**src/rtl/md_pkg.sv**
```systemverilog
// Shared encodings and FSM states for the multiply/divide sequencer.
// Latency: none (definitions only).
// Backpressure: not applicable.
package md_pkg;

  localparam int MD_WIDTH = 32;

  localparam logic [1:0] MD_MULT  = 2'b00;
  localparam logic [1:0] MD_MULTU = 2'b01;
  localparam logic [1:0] MD_DIV   = 2'b10;
  localparam logic [1:0] MD_DIVU  = 2'b11;

  typedef enum logic [1:0] {
    MD_IDLE = 2'd0,
    MD_PREP = 2'd1,
    MD_RUN  = 2'd2,
    MD_FIX  = 2'd3
  } md_state_t;

  // Upper op bit selects divide; the lower bit marks the unsigned variants.
  function automatic logic md_is_div(input logic [1:0] op);
    return op[1];
  endfunction

  function automatic logic md_is_signed(input logic [1:0] op);
    return ~op[0];
  endfunction

endpackage

```
**src/rtl/muldiv_step.sv**
```systemverilog
// One iteration of shift-add multiply or restoring divide on a 2*WIDTH accumulator.
// Latency: purely combinational.
// Backpressure: none; the sequencer decides when the result is registered.
module muldiv_step #(
  parameter int WIDTH = 32
) (
  input  logic [2*WIDTH-1:0] acc_i,
  input  logic [WIDTH-1:0]   operand_i,
  input  logic               div_mode_i,
  output logic [2*WIDTH-1:0] acc_o,
  output logic               q_bit_o
);

  logic [WIDTH:0]   top;
  logic [WIDTH-1:0] rem;
  logic [WIDTH:0]   sum;

  // Divide: shift left then trial-subtract the divisor from the upper half.
  // Multiply: add the multiplicand when the multiplier LSB is set, then shift right.
  always_comb begin
    top     = '0;
    rem     = '0;
    sum     = '0;
    acc_o   = acc_i;
    q_bit_o = 1'b0;
    if (div_mode_i) begin
      top     = acc_i[2*WIDTH-1:WIDTH-1];
      q_bit_o = (top >= {1'b0, operand_i});
      // When the trial succeeds the true difference is below the divisor, so W bits suffice.
      rem     = q_bit_o ? (top[WIDTH-1:0] - operand_i) : top[WIDTH-1:0];
      acc_o   = {rem, acc_i[WIDTH-2:0], 1'b0};
    end else begin
      sum   = {1'b0, acc_i[2*WIDTH-1:WIDTH]} + (acc_i[0] ? {1'b0, operand_i} : '0);
      acc_o = {sum, acc_i[WIDTH-1:1]};
    end
  end

endmodule

```
**src/rtl/muldiv_sequencer.sv**
```systemverilog
// Iterative MULT/MULTU/DIV/DIVU unit owning HI/LO; optional MULDIV_FAST_MUL_EN gives single-cycle multiply.
// Latency: WIDTH+2 cycles busy per op (1 cycle for fast multiply); HI/LO written on the last busy edge.
// Backpressure: stall_md asks the hazard unit to hold D while busy; start_e is ignored when not idle.
module muldiv_sequencer
  import md_pkg::*;
#(
  parameter int WIDTH = MD_WIDTH
) (
  input  logic             clk,
  input  logic             rst_n,
  input  logic             start_e,
  input  logic [1:0]       op_e,
  input  logic [WIDTH-1:0] src_a_e,
  input  logic [WIDTH-1:0] src_b_e,
  input  logic             md_use_d,
  output logic             stall_md,
  output logic             busy,
  output logic [WIDTH-1:0] hi,
  output logic [WIDTH-1:0] lo,
  output logic             div_zero
);

  localparam int CW = $clog2(WIDTH);

  md_state_t          state_q, state_d;
  logic [1:0]         op_q, op_d;
  logic [WIDTH-1:0]   a_q, a_d;
  logic [WIDTH-1:0]   b_q, b_d;
  logic               neg_q_q, neg_q_d;
  logic               neg_r_q, neg_r_d;
  logic [2*WIDTH-1:0] acc_q, acc_d;
  logic [CW-1:0]      cnt_q, cnt_d;
  logic [WIDTH-1:0]   hi_q, hi_d;
  logic [WIDTH-1:0]   lo_q, lo_d;
  logic               dz_q, dz_d;

  logic [2*WIDTH-1:0] step_acc;
  logic               step_q_bit;
  logic [2*WIDTH-1:0] fast_prod;
  logic               sgn_e, a_neg, b_neg;
  logic [2*WIDTH-1:0] prod_fix;
  logic [WIDTH-1:0]   quo_fix, rem_fix;

  assign sgn_e = md_is_signed(op_e);

`ifdef MULDIV_FAST_MUL_EN
  localparam bit FAST_MUL = 1'b1;
  // Sign-extending both operands to 2*WIDTH makes a single truncated product correct for MULT and MULTU.
  assign fast_prod = {{WIDTH{sgn_e & src_a_e[WIDTH-1]}}, src_a_e} *
                     {{WIDTH{sgn_e & src_b_e[WIDTH-1]}}, src_b_e};
`else
  localparam bit FAST_MUL = 1'b0;
  assign fast_prod = '0;
`endif

  // Multiply keeps the multiplier in the low half and adds the multiplicand; divide shifts the dividend and subtracts the divisor.
  muldiv_step #(.WIDTH(WIDTH)) u_step (
    .acc_i      (acc_q),
    .operand_i  (md_is_div(op_q) ? b_q : a_q),
    .div_mode_i (md_is_div(op_q)),
    .acc_o      (step_acc),
    .q_bit_o    (step_q_bit)
  );

  // Next-state and datapath updates; everything holds unless the current state acts on it.
  always_comb begin
    state_d  = state_q;
    op_d     = op_q;
    a_d      = a_q;
    b_d      = b_q;
    neg_q_d  = neg_q_q;
    neg_r_d  = neg_r_q;
    acc_d    = acc_q;
    cnt_d    = cnt_q;
    hi_d     = hi_q;
    lo_d     = lo_q;
    dz_d     = dz_q;
    a_neg    = 1'b0;
    b_neg    = 1'b0;
    prod_fix = '0;
    quo_fix  = '0;
    rem_fix  = '0;
    unique case (state_q)
      MD_IDLE: begin
        if (start_e) begin
          a_neg   = sgn_e & src_a_e[WIDTH-1];
          b_neg   = sgn_e & src_b_e[WIDTH-1];
          op_d    = op_e;
          // Magnitude of -2^(W-1) is 2^(W-1) as an unsigned value, so no overflow handling is needed.
          a_d     = a_neg ? -src_a_e : src_a_e;
          b_d     = b_neg ? -src_b_e : src_b_e;
          neg_q_d = a_neg ^ b_neg;
          neg_r_d = a_neg;
          state_d = MD_PREP;
          if (FAST_MUL && !md_is_div(op_e)) begin
            hi_d    = fast_prod[2*WIDTH-1:WIDTH];
            lo_d    = fast_prod[WIDTH-1:0];
            state_d = MD_FIX;
          end
        end
      end
      MD_PREP: begin
        acc_d   = {{WIDTH{1'b0}}, (md_is_div(op_q) ? a_q : b_q)};
        cnt_d   = '0;
        state_d = MD_RUN;
      end
      MD_RUN: begin
        acc_d = step_acc | {{(2*WIDTH-1){1'b0}}, step_q_bit};
        cnt_d = cnt_q + 1'b1;
        if (cnt_q == CW'(WIDTH-1)) begin
          state_d = MD_FIX;
        end
      end
      MD_FIX: begin
        state_d = MD_IDLE;
        if (md_is_div(op_q)) begin
          quo_fix = neg_q_q ? -acc_q[WIDTH-1:0] : acc_q[WIDTH-1:0];
          rem_fix = neg_r_q ? -acc_q[2*WIDTH-1:WIDTH] : acc_q[2*WIDTH-1:WIDTH];
          // Zero divisor leaves the dividend in the remainder; the quotient is forced to all ones.
          lo_d    = (b_q == '0) ? '1 : quo_fix;
          hi_d    = rem_fix;
          dz_d    = dz_q | (b_q == '0);
        end else if (!FAST_MUL) begin
          prod_fix = neg_q_q ? -acc_q : acc_q;
          hi_d     = prod_fix[2*WIDTH-1:WIDTH];
          lo_d     = prod_fix[WIDTH-1:0];
        end
      end
      default: state_d = MD_IDLE;
    endcase
  end

  // State and architectural registers; reset abandons any operation in flight.
  always_ff @(posedge clk or negedge rst_n) begin
    if (!rst_n) begin
      state_q <= MD_IDLE;
      op_q    <= '0;
      a_q     <= '0;
      b_q     <= '0;
      neg_q_q <= 1'b0;
      neg_r_q <= 1'b0;
      acc_q   <= '0;
      cnt_q   <= '0;
      hi_q    <= '0;
      lo_q    <= '0;
      dz_q    <= 1'b0;
    end else begin
      state_q <= state_d;
      op_q    <= op_d;
      a_q     <= a_d;
      b_q     <= b_d;
      neg_q_q <= neg_q_d;
      neg_r_q <= neg_r_d;
      acc_q   <= acc_d;
      cnt_q   <= cnt_d;
      hi_q    <= hi_d;
      lo_q    <= lo_d;
      dz_q    <= dz_d;
    end
  end

  assign busy     = (state_q != MD_IDLE);
  assign stall_md = busy & md_use_d;
  assign hi       = hi_q;
  assign lo       = lo_q;
  assign div_zero = dz_q;

endmodule

```
**config.mk**
```make
export PLATFORM = asap7
export DESIGN_NAME = muldiv_sequencer
export DESIGN_NICKNAME = d
export VERILOG_FILES = /design/src/rtl/md_pkg.sv /design/src/rtl/muldiv_step.sv /design/src/rtl/muldiv_sequencer.sv
export SDC_FILE = /design/constraint.sdc
export NUM_CORES = 1
export LEC_CHECK = 0
export BUFFER_PORTS_ARGS = -buffer_cell BUFx4_ASAP7_75t_R
export CAP_MARGIN = 30
export CORE_UTILIZATION = 27
export CORNER = BC
export CTS_CLUSTER_SIZE = 24
export DETAILED_ROUTE_END_ITERATION = 12
export GPL_TIMING_DRIVEN = 0
export HOLD_SLACK_MARGIN = 12.0
export PLACE_DENSITY = 0.42
export SLEW_MARGIN = 20
export SYNTH_ARGS = -nofsm -noshare
export SYNTH_HDL_FRONTEND = slang
export SYNTH_SLANG_ARGS = --single-unit
```
**constraint.sdc**
```tcl
# times in ps, capacitances in fF
create_clock -name clk -period 530 [get_ports clk]
set_clock_uncertainty 15 [all_clocks]
set_input_delay 26.5 -clock clk [delete_from_list [all_inputs] [get_ports clk]]
set_output_delay 26.5 -clock clk [all_outputs]
set_load 5 [all_outputs]
```
==> qor.csv, run 1 <==
metric,value,unit
status,"complete, no violations",
synth.ff_latch_count,203,
worstPathArrival,518,ps
num-fill-cells,5099,
tritoncts,built,
drt.antenna.violating_nets,0,
clk_path_buf_depth,3,
relSlewSlack,36.0,%
drive_above_1_share,50.1,%
start_util,27.3,%
insertion_delay,68,ps
io_buffers,136,
slew_viol_final,0,
yosysWarnings,1,
synth-seq-area-share,27.5,%
synth_commonest_cells,"206 x AO21x1, 203 x DFFASRHQNx1, 190 x XNOR2x2",
worstSetupPathType,reg -> reg,
dpl.hpwl,8300,µm
yosysUniqueCellTypes,42,
p_leak,207,nW
postCtsSetupRepairBufs,0,
cp-end-kind,register,
wl,10500,µm
viasPerCell,7.86,
fin_nets,2875,
totalPowerFinal,7.46,mW
layout_worst_path_cycle_share,91.0,%
tightest_slew,205,ps
crit_required,566,ps
syn_to_final_growth,20.5,%
dieArea,0.00117,mm²
cts_buffers,15,
m2Wirelength,4350,µm
instances_no_fill,3108,
post-route-drc-count,0,
synth_top_cell_area_share,27.5,%
hold_violations,0,
finalSetupViolations,0,
synthFlopType,DFFASRHQNx1,
vdd_ir_drop_max,0.00608,V
route.vias.total,24400,
dr.pass1.iters,4,
grt_overflow_total,0,
grt_max_degree,78,
die_h,34.2,µm
crit_fanout,10,
yosys.cell_count.top_type,AO21x1,
power_density,22100,mW/mm²
root_buffer,BUFx8,
io_pins,137,
rsz0062_at_grt,false,
synthArstFlopShare,100,%
diodes,0,
gp_congestion,0.625,
critPathLaunch,op_q[1]$_DFFE_PN0P_,
place_ws,60.4,ps
synth_area_per_cell,0.128,µm²
drt_iter0_markers,469,
netlist_area,280,µm²
clkSinkCount,203,
whs,15.4,ps
wl_m3,5050,µm
startpoint_type,register,
hp-class,in -> async,
timing.fmax,2070,MHz
yosysTopAreaCell,DFFASRHQNx1,
row_count,118,
wl_m4,834,µm
finalWorstSetupSlack,47.9,ps
cts.clk_slew.worst_paths,13,ps
synthCells,2187,
cap_viol_max_count,0,
synth_top_cells_by_area,"DFFASRHQNx1 28%, XNOR2x2 11%, OA21x2 6.9%",
final.setup.tns,0,ps
core,0.00102,mm²
min_period,482,ps
grt_pass1_vias,21600,
htree_num_levels,1,
die_w,34.2,µm
reg2reg_from,op_q[1]$_DFFE_PN0P_,
grt_pass1_wl,14600,µm
placedCellCount,2823,
wl_per_cell,3.36,µm
grt_use_total,10.5,%
[layer usage]
layer / global-route usage (%) / part of all wire (%) / up-vias
M1: - / - / 8684
M2: 25.7 / 42 / 14200
M3: 21.5 / 48 / 1410
M4: 2.03 / 8.0 / 158
M5: 1.58 / 2.1 / 2
M6: 0 / 0 / 2
M7: 0.0623 / 0.067 / -
[registers in the layout, summed over array words and instances (netlist names), 2 cells and up]
name     cells
a_q         32
acc_q       64
b_q         32
cnt_q        5
hi          32
lo          32
state_q      2
[through the flow]
step                cell area (µm²)  util, %
floorplan                       288        -
global placement                311     30.4
detailed placement              312     30.4
CTS                             336     32.8
global route                    337     32.9
finish                          337     32.9
[critical path, stage by stage (launching register included)]
cell and delay (ps):
DFFASRHQNx1 51, INVx1 13, BUFx2 32, BUFx3 29, BUFx2 30, AO211x2 34, FAx1 21, INVx1 14
MAJx2 22, OAI21x1 9, AO32x1 34, AO32x1 32, AO21x1 25, AO21x1 25, AO32x1 30, XOR2x2 26
AO221x1 18
[cell type report]
cell class	count	area (µm²)	area share [%]
Multi-Input combinational cell	1680	185	54.9
Sequential cell	203	77.0	22.8
Timing Repair Buffer	397	33.9	10.1
Buffer	150	10.9	3.25
Tie cell	203	8.88	2.63
Tap cell	296	8.63	2.56
Inverter	153	6.69	1.99
Clock buffer	18	4.96	1.47
Clock inverter	8	0.977	0.290
[layout by cell type, fill, tap and decap left out, drive strengths merged, types with 2 or more instances in the layout]
master     Yosys  routed
AOI22         31      31
AO22          18      18
AO222          4       4
NAND2        153     153
AO21         206     206
BUF          150     565
OR2           84      84
AND5          18      18
INV          153     160
AOI21         52      52
MAJ           48      48
AOI211        12      12
AO211          6       6
OA221          2       2
XOR2          49      49
OR3           66      66
OAI21         37      37
AO31           2       2
NOR2          33      33
OA21         189     189
NAND3          3       3
OR4           42      42
AO32          28      28
AO221         20      20
XNOR2        190     190
OA22           7       7
TIEHI          1     203
DFFASRHQN    203     203
OA211         68      68
OAI22          8       8
AND2         183     183
FA             2       2
OR5           11      11
AND3          68      68
AND4          36      36
[power breakdown]
part	switching, mW	internal [mW]
logic	2.81	2.80
clock network	0.250	0.273
registers	0.333	0.993
[path summary, 6_finish.rpt]
| check | endpoint | slack (ps) | depth (start not counted) |
|---|---|---|---|
| min | hi[24]$_DFFE_PN0P_ | 15 | 7 |
| max reg2reg | acc_q[61]$_DFFE_PN0P_ | 48 | 16 |
| max | acc_q[61]$_DFFE_PN0P_ | 48 | 16 |
| min reg2reg | div_zero$_DFFE_PN0P_ | 22 | 1 |
| min in group clk | b_q[27]$_DFFE_PN0P_ | 18 | 6 |
| max in group asynchronous | a_q[30]$_DFFE_PN0P_ | 390 | 8 |
[kinds of logic after synthesis]
group	share of synthesized area, %
AND/OR/NAND/NOR	22.6
buffers and inverters	6.31
AO/OA/AOI/OAI	27.4
flip-flops	27.5
other	0.0156
XOR/XNOR	13.7
adder cells (fa/ha/maj)	2.40
[what timing repair did]
item | 4_1_cts | 5_1_grt
endpoints found under the hold margin | 188 | 7
resized for setup | 0 | 0
hold buffers | 256 | 1
endpoints found under the setup margin | 0 | 0
(Power assumes the default switching activity.)
==> run 2: changes to the inputs <==
RECOVER_POWER = 25   (was default)
==> run 2 against run 1 <==
Compared with the run above:
- core utilization shrank 0.10 points
- total power about the same
- non-clock buffer count did not move
- register-to-register slack is essentially flat
- design area is 0.32% lower
- first-iteration DRC count decreased by 1.1%
==> qor.csv, run 2 (synthesis gave the netlist of run 1 again) <==
metric,value,unit
status,"complete, no violations",
viasPerCell,7.89,
critPathLaunch,op_q[1]$_DFFE_PN0P_,
reg2reg_from,op_q[1]$_DFFE_PN0P_,
die_h,34.2,µm
gp_congestion,0.625,
power.switching,3.39,mW
start_util,27.3,%
mostFrequentLayoutCells,"411 x BUFx2, 206 x AO21x1, 203 x DFFASRHQNx1, 203 x TIEHIx1, 190 x XNOR2x2",
combPwrFrac,75.2,%
root_buffer,BUFx8,
power_switching_share,45.5,%
core,0.00102,mm²
p_int,4.06,mW
syn_to_final_growth,20.1,%
worstPathArrival,519,ps
cts_resized,0,
wl_m4,831,µm
tightest_slew,295,ps
grt_pass1_vias,21600,
slew_viol_final,0,
num-fill-cells,5108,
startpoint_type,register,
cts_buffers,15,
m2Wirelength,4360,µm
crit_required,566,ps
placedCellCount,2823,
drt.antenna.violating_nets,0,
die_w,34.2,µm
rsz0062_at_grt,false,
max_flop_register,acc_q,
clkPwrFrac,7.0,%
vdd_ir_drop_max,0.00608,V
cts.clk_slew.worst_paths,13,ps
wl,10500,µm
cp-end-kind,register,
p_leak,206,nW
power_density,22200,mW/mm²
wl_per_cell,3.37,µm
final_common_cell,BUFx2,
grt_use_total,10.5,%
htree_num_levels,1,
clkSinkCount,203,
grt_overflow_total,0,
final.setup.tns,0,ps
row_count,118,
cap_viol_max_count,0,
largest_reg_flops,64,
drt_iter0_markers,464,
dr.pass1.iters,4,
crit_fanout,10,
min_period,482,ps
worstSetupPathType,reg -> reg,
instances_no_fill,3108,
timing.fmax,2070,MHz
seq_power_share,17.8,%
tritoncts,built,
diodes,0,
totalPowerFinal,7.46,mW
rr_worst_depth,16,
final_core_util,32.8,%
layout_worst_path_cycle_share,91.0,%
postCtsSetupRepairBufs,0,
wl_m3,5030,µm
drive_above_1_share,50.1,%
io_buffers,136,
insertion_delay,68,ps
post-route-drc-count,0,
hold_violations,0,
io_pins,137,
dpl.hpwl,8300,µm
grt_max_degree,78,
dieArea,0.00117,mm²
finalSetupViolations,0,
fin_nets,2875,
clk_path_buf_depth,3,
route.vias.total,24500,
hp-class,in -> async,
grt_pass1_wl,14600,µm
relSlewSlack,7.87,%
-- run 2: path summary, 6_finish.rpt --
kind / end / slack, ps
min in group clk: b_q[27]$_DFFE_PN0P_ / 16
min reg2reg: div_zero$_DFFE_PN0P_ / 22
min: hi[24]$_DFFE_PN0P_ / 12
max reg2reg: acc_q[61]$_DFFE_PN0P_ / 48
max in group asynchronous: a_q[7]$_DFFE_PN0P_ / 339
max: acc_q[61]$_DFFE_PN0P_ / 48
-- run 2: layout make-up --
class / count / area [µm²] / area share [%]
Inverter: 153 / 6.69 / 1.99
Tap cell: 296 / 8.63 / 2.57
Clock inverter: 8 / 0.977 / 0.291
Timing Repair Buffer: 397 / 32.9 / 9.79
Multi-Input combinational cell: 1680 / 185 / 55.1
Sequential cell: 203 / 77.0 / 22.9
Clock buffer: 18 / 4.96 / 1.48
Tie cell: 203 / 8.88 / 2.64
Buffer: 150 / 10.9 / 3.26
-- run 2: repair_timing --
item                                    CTS  global route
endpoints found under the setup margin    0             0
hold endpoints to repair                188             7
hold buffers                            256             1
-- run 2: critical path: stages (launching register included) --
cell	delay, ps
DFFASRHQNx1	51
INVx1	13
BUFx2	32
BUFx3	29
BUFx2	30
AO211x2	34
FAx1	22
INVx1	14
MAJx2	21
OAI21x1	9
AO32x1	34
AO32x1	32
AO21x1	25
AO21x1	25
AO32x1	29
XOR2x2	26
AO221x1	18
-- run 2: power by group through the flow --
stage / sequential (mW) / combinational, mW / clock, mW
6_report: 1.33 / 5.61 / 0.523
5_1_grt: 1.34 / 5.79 / 0.546
4_1_cts: 1.32 / 5.59 / 0.530
3_5_place_dp: 1.34 / 5.46 / 0
3_3_place_gp: 1.34 / 5.46 / 0
2_1_floorplan: 1.23 / 4.52 / 0
-- run 2: layer usage --
layer	track usage (%)	part of all wire [%]
M2	25.7	42
M3	21.5	48
M4	2.03	7.9
M5	1.58	2.3
M6	0	0.029
M7	0.0623	0.067
-- run 2: stage by stage --
step,hold WS [ps],cell area (µm²),worst slack [ps]
after global placement,22.2,311,60.7
after floorplan,-5.40,288,106
after detailed placement,22.8,312,60.4
after CTS,12.1,336,57.9
after global routing,10.4,336,41.1
final,12.4,336,47.6
==> run 3: changes to the inputs <==
CELL_PAD_IN_SITES_DETAIL_PLACEMENT = 1   (was default)
CELL_PAD_IN_SITES_GLOBAL_PLACEMENT = 1   (was default)
PLACE_DENSITY = 0.5   (was 0.42)
==> run 3 against run 2 <==
Compared with the run above:
- final cell count down 0.19%
- via count down 0.13%
- critical endpoint unchanged
- global-route usage up 0.39 points
==> qor.csv, run 3 (synthesis gave the netlist of run 1 again) <==
metric,value,unit
clk_path_buf_depth,3,
relSlewSlack,27.4,%
crit_required,566,ps
dr.pass1.iters,4,
crit_fanout,10,
grt_use_total,10.9,%
largest_reg_flops,64,
crit_top_cell,AO32x1,
final_common_cell,BUFx2,
route.vias.total,24500,
postCtsSetupRepairBufs,0,
finalSetupViolations,0,
tritoncts,built,
final.setup.tns,0,ps
viasPerCell,7.89,
cts.clk_slew.worst_paths,13,ps
min_period,490,ps
gp_congestion,0.607,
grt_overflow_total,0,
hp-class,in -> reg,
power_density,22300,mW/mm²
tightest_slew,232,ps
status,"complete, no violations",
drt_iter0_markers,431,
start_util,27.3,%
hold_violations,0,
dieArea,0.00117,mm²
rsz0062_at_grt,false,
slowest_delay,52,ps
fin_nets,2870,
totalPowerFinal,7.50,mW
grt_pass1_wl,15100,µm
core,0.00102,mm²
die_h,34.2,µm
cp-end-kind,register,
post-route-drc-count,0,
p_leak,206,nW
slowest_stage,DFFASRHQNx1,
drive_above_1_share,50.0,%
clkSinkCount,203,
timing.fmax,2040,MHz
startpoint_type,register,
io_buffers,136,
vdd_ir_drop_max,0.00555,V
insertion_delay,68,ps
layout_worst_path_cycle_share,92.4,%
dpl.hpwl,8620,µm
wl,10800,µm
grt_pass1_vias,22200,
grt_use_m2,26.6,%
drt.antenna.violating_nets,0,
worstSetupPathType,reg -> reg,
cap_viol_max_count,0,
worstPathCellList,"INVx1, BUFx2, BUFx3, BUFx2, AO211x2, FAx1, INVx1, MAJx2, OAI21x1, AO32x1, AO32x1, AO21x1, AO21x1, AO32x1, XOR2x2, AO221x1",
syn_to_final_growth,20.2,%
gr-usage-m4,1.71,%
cts_buffers,15,
htree_num_levels,1,
diodes,0,
worstPathArrival,525,ps
busiest_layer,M2,
row_count,118,
max_flop_register,acc_q,
root_buffer,BUFx8,
mostFrequentLayoutCells,"405 x BUFx2, 206 x AO21x1, 203 x DFFASRHQNx1, 203 x TIEHIx1, 190 x XNOR2x2",
grtUsagem3,22.8,%
io_pins,137,
grt_max_degree,62,
slew_viol_final,0,
die_w,34.2,µm
wl_per_cell,3.48,µm
==> run 3: changes by cell type in the layout (fill, tap and decap cells not counted), sizes merged <==
cell | previous run | this run
INV | 160 | 155
BUF | 565 | 564
==> run 3: worst max-delay path: cells and delay by family (launching register included) <==
| family | cells | cell delay, ps |
|---|---|---|
| fa+ha+maj | 2 | 43 |
| flops | 1 | 51 |
| buf+inv | 5 | 118 |
| xor+xnor | 1 | 27 |
| compound gates | 8 | 209 |
==> run 3: metal layers <==
metal / up-vias / wire length, µm
M1: 8674 / -
M2: 14500 / 4540
M3: 1162 / 5300
M4: 126 / 732
M5: 2 / 214
M6: 0 / 1
M7: - / 0
==> run 3: repair_timing <==
action | CTS | global route
endpoints found under the hold margin | 192 | 0
gates resized for setup | 0 | 0
hold buffers | 253 | 0
==> run 3: cell type report <==
cell class	count	area (µm²)
Sequential cell	203	77.0
Clock buffer	22	5.73
Buffer	150	10.9
Fill cell	6021	687
Multi-Input combinational cell	1680	185
Inverter	153	6.69
Tie cell	203	8.88
Tap cell	296	8.63
Timing Repair Buffer	392	32.8
Clock inverter	3	0.554
==> run 3: metrics by stage <==
stage	worst slack, ps	cells	hold WS, ps	utilization [%]	cell area [µm²]
floorplan	106	2389	-5.40	-	288
global placement	50.8	2821	22.2	30.4	311
detailed placement	52.0	2824	15.1	30.5	312
CTS	48.5	3102	12.1	32.9	337
global route	26.8	3102	15.2	32.8	336
finish	40.4	3102	18.5	32.8	336
==> run 3: worst paths after layout <==
| kind | start | to | slack (ps) | cells past startpoint |
|---|---|---|---|---|
| setup / recovery | op_q[1]$_DFFE_PN0P_ | acc_q[61]$_DFFE_PN0P_ | 40 | 16 |
| hold / removal | src_a_e[25] | a_q[25]$_DFFE_PN0P_ | 18 | 6 |
| setup reg to reg | op_q[1]$_DFFE_PN0P_ | acc_q[61]$_DFFE_PN0P_ | 40 | 16 |
| hold reg to reg | div_zero$_DFFE_PN0P_ | div_zero$_DFFE_PN0P_ | 23 | 1 |
| max in group asynchronous | rst_n | hi[8]$_DFFE_PN0P_ | 175 | 8 |
| min in group asynchronous | rst_n | a_q[14]$_DFFE_PN0P_ | 20 | 5 |
==> run 3: report_power, final <==
| part | internal, mW | leakage, nW | switching [mW] |
|---|---|---|---|
| registers | 0.993 | 24.0 | 0.322 |
| logic | 2.80 | 176 | 2.84 |
| clock network | 0.307 | 5.92 | 0.239 |
| total | 4.10 | 206 | 3.40 |
